==> src/rtl/hash_pkg.sv <==
// -----------------------------------------------------------------------------
// hash_pkg
// Shared defaults and types for the hash generator round datapath.
//   DEF_WIDTH  : hash word / key / data width
//   DEF_ROUNDS : rounds applied per hash
//   DEF_CNT_W  : round counter width
//   DEF_ROT    : left-rotate amount of the round function
//   DEF_SHR    : right-shift amount of the feedback term
// -----------------------------------------------------------------------------
package hash_pkg;

  localparam int DEF_WIDTH  = 32;
  localparam int DEF_ROUNDS = 16;
  localparam int DEF_CNT_W  = 4;
  localparam int DEF_ROT    = 5;
  localparam int DEF_SHR    = 3;

  // Hash word at the default width.
  typedef logic [DEF_WIDTH-1:0] hash_word_t;

  // Round index at the default counter width.
  typedef logic [DEF_CNT_W-1:0] round_idx_t;

endpackage : hash_pkg

==> src/rtl/rnd_mix.sv <==
// -----------------------------------------------------------------------------
// rnd_mix
// Purely combinational round function:
//   t      = x + key + zero_ext(cnt)   (mod 2^WIDTH)
//   x_next = rotl(t, ROT) ^ (x >> SHR) (logical shift of the old x)
// Ports:
//   x      in  WIDTH : current hash word
//   key    in  WIDTH : round key
//   cnt    in  CNT_W : round index
//   x_next out WIDTH : next hash word
// -----------------------------------------------------------------------------
module rnd_mix
  import hash_pkg::*;
#(
  parameter int WIDTH = DEF_WIDTH,
  parameter int CNT_W = DEF_CNT_W,
  parameter int ROT   = DEF_ROT,
  parameter int SHR   = DEF_SHR
) (
  input  logic [WIDTH-1:0] x,
  input  logic [WIDTH-1:0] key,
  input  logic [CNT_W-1:0] cnt,
  output logic [WIDTH-1:0] x_next
);

  logic [WIDTH-1:0] sum_s;
  logic [WIDTH-1:0] rot_s;

  // Round function: modular sum, rotate, xor with the shifted old word.
  always_comb begin
    sum_s  = x + key + WIDTH'(cnt);
    // ROT is strictly inside (0, WIDTH), so both shifts are well defined.
    rot_s  = (sum_s << ROT) | (sum_s >> (WIDTH - ROT));
    x_next = rot_s ^ (x >> SHR);
  end

endmodule : rnd_mix

==> src/rtl/rnd_datapath.sv <==
// -----------------------------------------------------------------------------
// rnd_datapath
// Round datapath of the hash generator: holds the working word x and the
// round counter, applying one round per enabled cycle.
// Ports:
//   clk       in  1     : clock, rising edge
//   rst       in  1     : asynchronous active-high reset
//   x_init    in  1     : load din into x (priority over x_en)
//   x_en      in  1     : apply one round to x
//   co_init   in  1     : clear round counter (priority over co_en)
//   co_en     in  1     : advance round counter, wrapping at ROUNDS-1
//   din       in  WIDTH : seed / message word
//   key       in  WIDTH : round key
//   co_co     out 1     : counter is at the last round
//   round_idx out CNT_W : current counter value
//   hash_out  out WIDTH : current x register
// -----------------------------------------------------------------------------
module rnd_datapath
  import hash_pkg::*;
#(
  parameter int WIDTH  = DEF_WIDTH,
  parameter int ROUNDS = DEF_ROUNDS,
  parameter int CNT_W  = DEF_CNT_W,
  parameter int ROT    = DEF_ROT,
  parameter int SHR    = DEF_SHR
) (
  input  logic             clk,
  input  logic             rst,
  input  logic             x_init,
  input  logic             x_en,
  input  logic             co_init,
  input  logic             co_en,
  input  logic [WIDTH-1:0] din,
  input  logic [WIDTH-1:0] key,
  output logic             co_co,
  output logic [CNT_W-1:0] round_idx,
  output logic [WIDTH-1:0] hash_out
);

  localparam logic [CNT_W-1:0] LAST_IDX = CNT_W'(ROUNDS - 1);

  logic [WIDTH-1:0] x_d;
  logic [WIDTH-1:0] x_q;
  logic [CNT_W-1:0] cnt_d;
  logic [CNT_W-1:0] cnt_q;
  logic [WIDTH-1:0] mix_s;
  logic             last_s;

  rnd_mix #(
    .WIDTH (WIDTH),
    .CNT_W (CNT_W),
    .ROT   (ROT),
    .SHR   (SHR)
  ) u_mix (
    .x      (x_q),
    .key    (key),
    .cnt    (cnt_q),
    .x_next (mix_s)
  );

  // Next-state for the working word and the round counter.
  always_comb begin
    x_d    = x_q;
    cnt_d  = cnt_q;
    last_s = (cnt_q == LAST_IDX);

    if (x_init) begin
      x_d = din;
    end else if (x_en) begin
      x_d = mix_s;
    end else begin
      x_d = x_q;
    end

    // Wrap explicitly at the last round so ROUNDS < 2^CNT_W never reaches ROUNDS.
    if (co_init) begin
      cnt_d = {CNT_W{1'b0}};
    end else if (co_en) begin
      if (last_s) begin
        cnt_d = {CNT_W{1'b0}};
      end else begin
        cnt_d = cnt_q + CNT_W'(1);
      end
    end else begin
      cnt_d = cnt_q;
    end
  end

  // State registers with asynchronous clear.
  always_ff @(posedge clk or posedge rst) begin
    if (rst) begin
      x_q   <= {WIDTH{1'b0}};
      cnt_q <= {CNT_W{1'b0}};
    end else begin
      x_q   <= x_d;
      cnt_q <= cnt_d;
    end
  end

  // Outputs are taken straight from registers; co_co decodes only cnt_q.
  always_comb begin
    hash_out  = x_q;
    round_idx = cnt_q;
    co_co     = (cnt_q == LAST_IDX);
  end

endmodule : rnd_datapath

==> config.mk <==
export PLATFORM = asap7
export DESIGN_NAME = rnd_datapath
export DESIGN_NICKNAME = d
export VERILOG_FILES = /design/src/rtl/hash_pkg.sv /design/src/rtl/rnd_mix.sv /design/src/rtl/rnd_datapath.sv
export SDC_FILE = /design/constraint.sdc
export NUM_CORES = 1
export LEC_CHECK = 0
export ABC_AREA = 1
export ABC_CLOCK_PERIOD_IN_PS = 745
export BUFFER_PORTS_ARGS = -buffer_cell BUFx2_ASAP7_75t_R
export CAP_MARGIN = 20
export CORE_MARGIN = 2
export CORE_UTILIZATION = 55
export CORNER = WC
export CTS_BUF_LIST = BUFx16f_ASAP7_75t_R
export CTS_CLUSTER_DIAMETER = 40
export DETAILED_ROUTE_END_ITERATION = 10
export PLACE_DENSITY = 0.89
export SLEW_MARGIN = 10
export SYNTH_ARGS = -nofsm -noshare
export SYNTH_HDL_FRONTEND = slang
export SYNTH_HIERARCHICAL = 1
export SYNTH_MINIMUM_KEEP_SIZE = 0
export SYNTH_SLANG_ARGS = --single-unit
==> constraint.sdc <==
# times in ps, capacitances in fF
create_clock -name clk -period 745 [get_ports clk]
set_input_delay 74.5 -clock clk [delete_from_list [all_inputs] [get_ports clk]]
set_output_delay 74.5 -clock clk [all_outputs]
set_load 5 [all_outputs]
==> results.toml <==
[status]
status = "complete, no violations"

[drt]
drtPass1Iterations = 4
via_per_inst = 6.66
drt_iter0_drc = 129
drt-wirelength-per-cell_um = 2.13
drc = 0
dr_total_vias = 6555
dr_wl_m4_um = 242
wl_m2_um = 706
wirelength_um = 2090
dr_wl_m3_um = 1050
ant_nets = 0

[power]
powerDensity_nw_per_um2 = 6880
ir_drop_v = 0.00201
p_seq_share_pct = 10.2
p_leak_uw = 1.03
switching_share_pct = 48.6
power.internal_uw = 355
switchingPower_uw = 337
p_clk_share_pct = 8.3
p_comb_share_pct = 81.5

[worst_setup_path]
cp-start-kind = "register"
worst_setup_path_end_kind = "register"
crit_type = "register to register"
cp.arrival_ps = 743
ff2ff_path_depth = 16
timing.rr.start = "round_idx[1]"
path_max_fanout = 3
r2r_end = "hash_out[28]"
required_ps = 768
r2r_slack_ps = 25

[sta]
worst_pin_slew_ps = 261
skew_ps = 3.20
setup_violations = 0
relSlewSlack_pct = 18.6
fmax_mhz = 1390
finalHoldViolations = 0
finalMaxSlewViolations = 0
min_period_ps = 720
final.period_utilization_pct = 96.6

[logic_synthesis]
syn_area_um2 = 87.5
synthAdderAreaFrac_pct = 2.23
synth_largest_area_cell = "XOR2x2"
synthTopCellsByArea = "XOR2x2 (18%), DFFASRHQNx1 (16%), NOR2x1 (7.8%)"
ys_warn_count = 33
synth-seq-area-share_pct = 15.6
synthSimpleGateAreaFrac_pct = 36.7
async_flop_share_pct = 100
synth-compound-area-share_pct = 14.0
synth_most_common_cell = "INVx1"
synth-seq-cells = 36
netlist_top_cells_count = "INVx1 (102), XOR2x2 (98), NOR2x1 (78)"
synth_top_area_share_pct = 18.0
yosys_most_used_dff = "DFFASRHQNx1"
synth_comb_area_leader = "simple AND/OR/NAND/NOR gates"
yosysUniqueCellTypes = 31
synthXorXnorAreaFrac_pct = 23.8
syn_area_per_cell_um2 = 0.118
syn_inst = 743

[grt]
grt_pass1_wl_um = 3230
grt_max_degree = 37
overflow = 0
grt_pass1_vias = 6173
grt_use_total_pct = 9.09

[clock_tree]
cts_tree = "built"
clk_path_buf_depth = 2
clock_latency_ps = 56
htree_num_levels = 2
cts_buffers = 5
cts_sinks = 36
post_cts_resized = 0
hold_buffers = 0
path_clk_slew_ps = 15
cts_root_buf = "BUFx16f"

[placed_design]
hpwl_um = 1800
place_congestion = 0.635
port_buffers = 106
place_inst = 971
post_dp_cell_area_um2 = 98.7

[floorplanning]
core_um2 = 156
dieArea_um2 = 276
io-pin-count = 107
die_w_um = 16.6
rows = 46
dieHeight_um = 16.6
initial_core_util_pct = 56.2

[job]
drv_cap = 0

[min_path]
hold_start = "din[29]"
hold_end = "hash_out[29]"
hold_path_class = "primary input to register"
hold_depth = 3

[finish]
area_growth_pct = 15.3
drive_gt1_share_pct = 41.5
nets = 968
final_cell_area_um2 = 101
antennaDiodeCount = 0
final_util_pct = 64.8
fin_cells = 984
-- power groups by stage --
| stage | combinational [uW] | sequential, uW | clock (uW) |
|---|---|---|---|
| 5_1_grt | 588 | 71.7 | 59.3 |
| 4_1_cts | 563 | 70.9 | 57.6 |
| 3_3_place_gp | 556 | 70.9 | 0 |
| 6_report | 565 | 71.0 | 57.5 |
| 2_1_floorplan | 488 | 69.7 | 0 |
| 3_5_place_dp | 560 | 71.2 | 0 |
-- per-layer routing --
metal	vias to the layer above	part of all wire (%)	global-route usage, %
M1	2514	-	-
M2	3545	34	18.3
M3	409	50	19.0
M4	83	12	3.83
M5	2	4.3	2.78
M6	2	0	0
M7	-	0.19	0.184
-- what timing repair did --
item                                    CTS  global route
setup buffers                             0             5
endpoints found under the hold margin     0             0
endpoints found under the setup margin    0             8
-- registers in the layout (all words and copies together) (netlist names) --
signal / flops
hash_out: 32
round_idx: 4
-- final cells by class --
class	instances	area, um2
well taps	92	2.68
clock inverters	3	0.190
tie cells	36	1.57
flip-flops and latches	36	13.6
clock buffers	5	1.60
repair buffers	118	8.66
fillers	807	54.7
multi-input cells	578	67.2
inverters	116	5.34
-- cells in the final DEF (no fill, tap or decap), types with 20 or more instances in the layout --
master / n
XNOR2x2: 20
XOR2x2: 98
NAND2x1: 71
AOI21x1: 40
AND2x2: 65
OR3x1: 30
AND3x1: 32
NOR2x1: 78
INVx1: 102
OAI21x1: 50
NOR2x2: 22
DFFASRHQNx1: 36
TIEHIx1: 36
BUFx2: 114
-- cell families (layout without fill, tap and decap cells) --
group,Yosys count,count (layout)
and+or+nand+nor,330,330
xor gates and xnor gates,129,129
buffers and inverters,128,242
AOI/OAI and AO/OA,108,108
DFF,36,36
adders and majority gates,11,11
other,1,36
-- worst max path at each step --
stage / slack [ps] / endpoint / start
after floorplan: 0.5 / hash_out[28] / round_idx[1]
after global placement: 28 / hash_out[28] / round_idx[1]
after detailed placement: 11 / hash_out[28] / round_idx[1]
after CTS: 5 / hash_out[28] / round_idx[1]
after global routing: -10 / hash_out[28] / round_idx[1]
final: 25 / hash_out[28] / round_idx[1]
-- stage by stage --
step,setup TNS [ps],setup WS (ps),power (uW),hold WS [ps]
after floorplan,0,0.493,557,79.1
after global placement,0,27.6,627,82.1
after detailed placement,0,11.1,631,85.8
after CTS,0,4.86,691,48.0
after global routing,-12.7,-9.99,719,50.0
final,0,25.2,694,49.2
-- worst max-delay path: stages (launching register included) --
cell,delay (ps)
DFFASRHQNx1,96
INVx1,31
INVx1,25
FAx1,81
BUFx3,41
NAND2x1,21
INVx1,23
FAx1,46
MAJx2,52
OAI21x1,26
AOI21x1,40
NOR3x1,43
OAI21x1,27
NAND2x1,20
XOR2x2,49
AND3x1,35
OR3x1,26
Power figures use the tool's default switching activity.
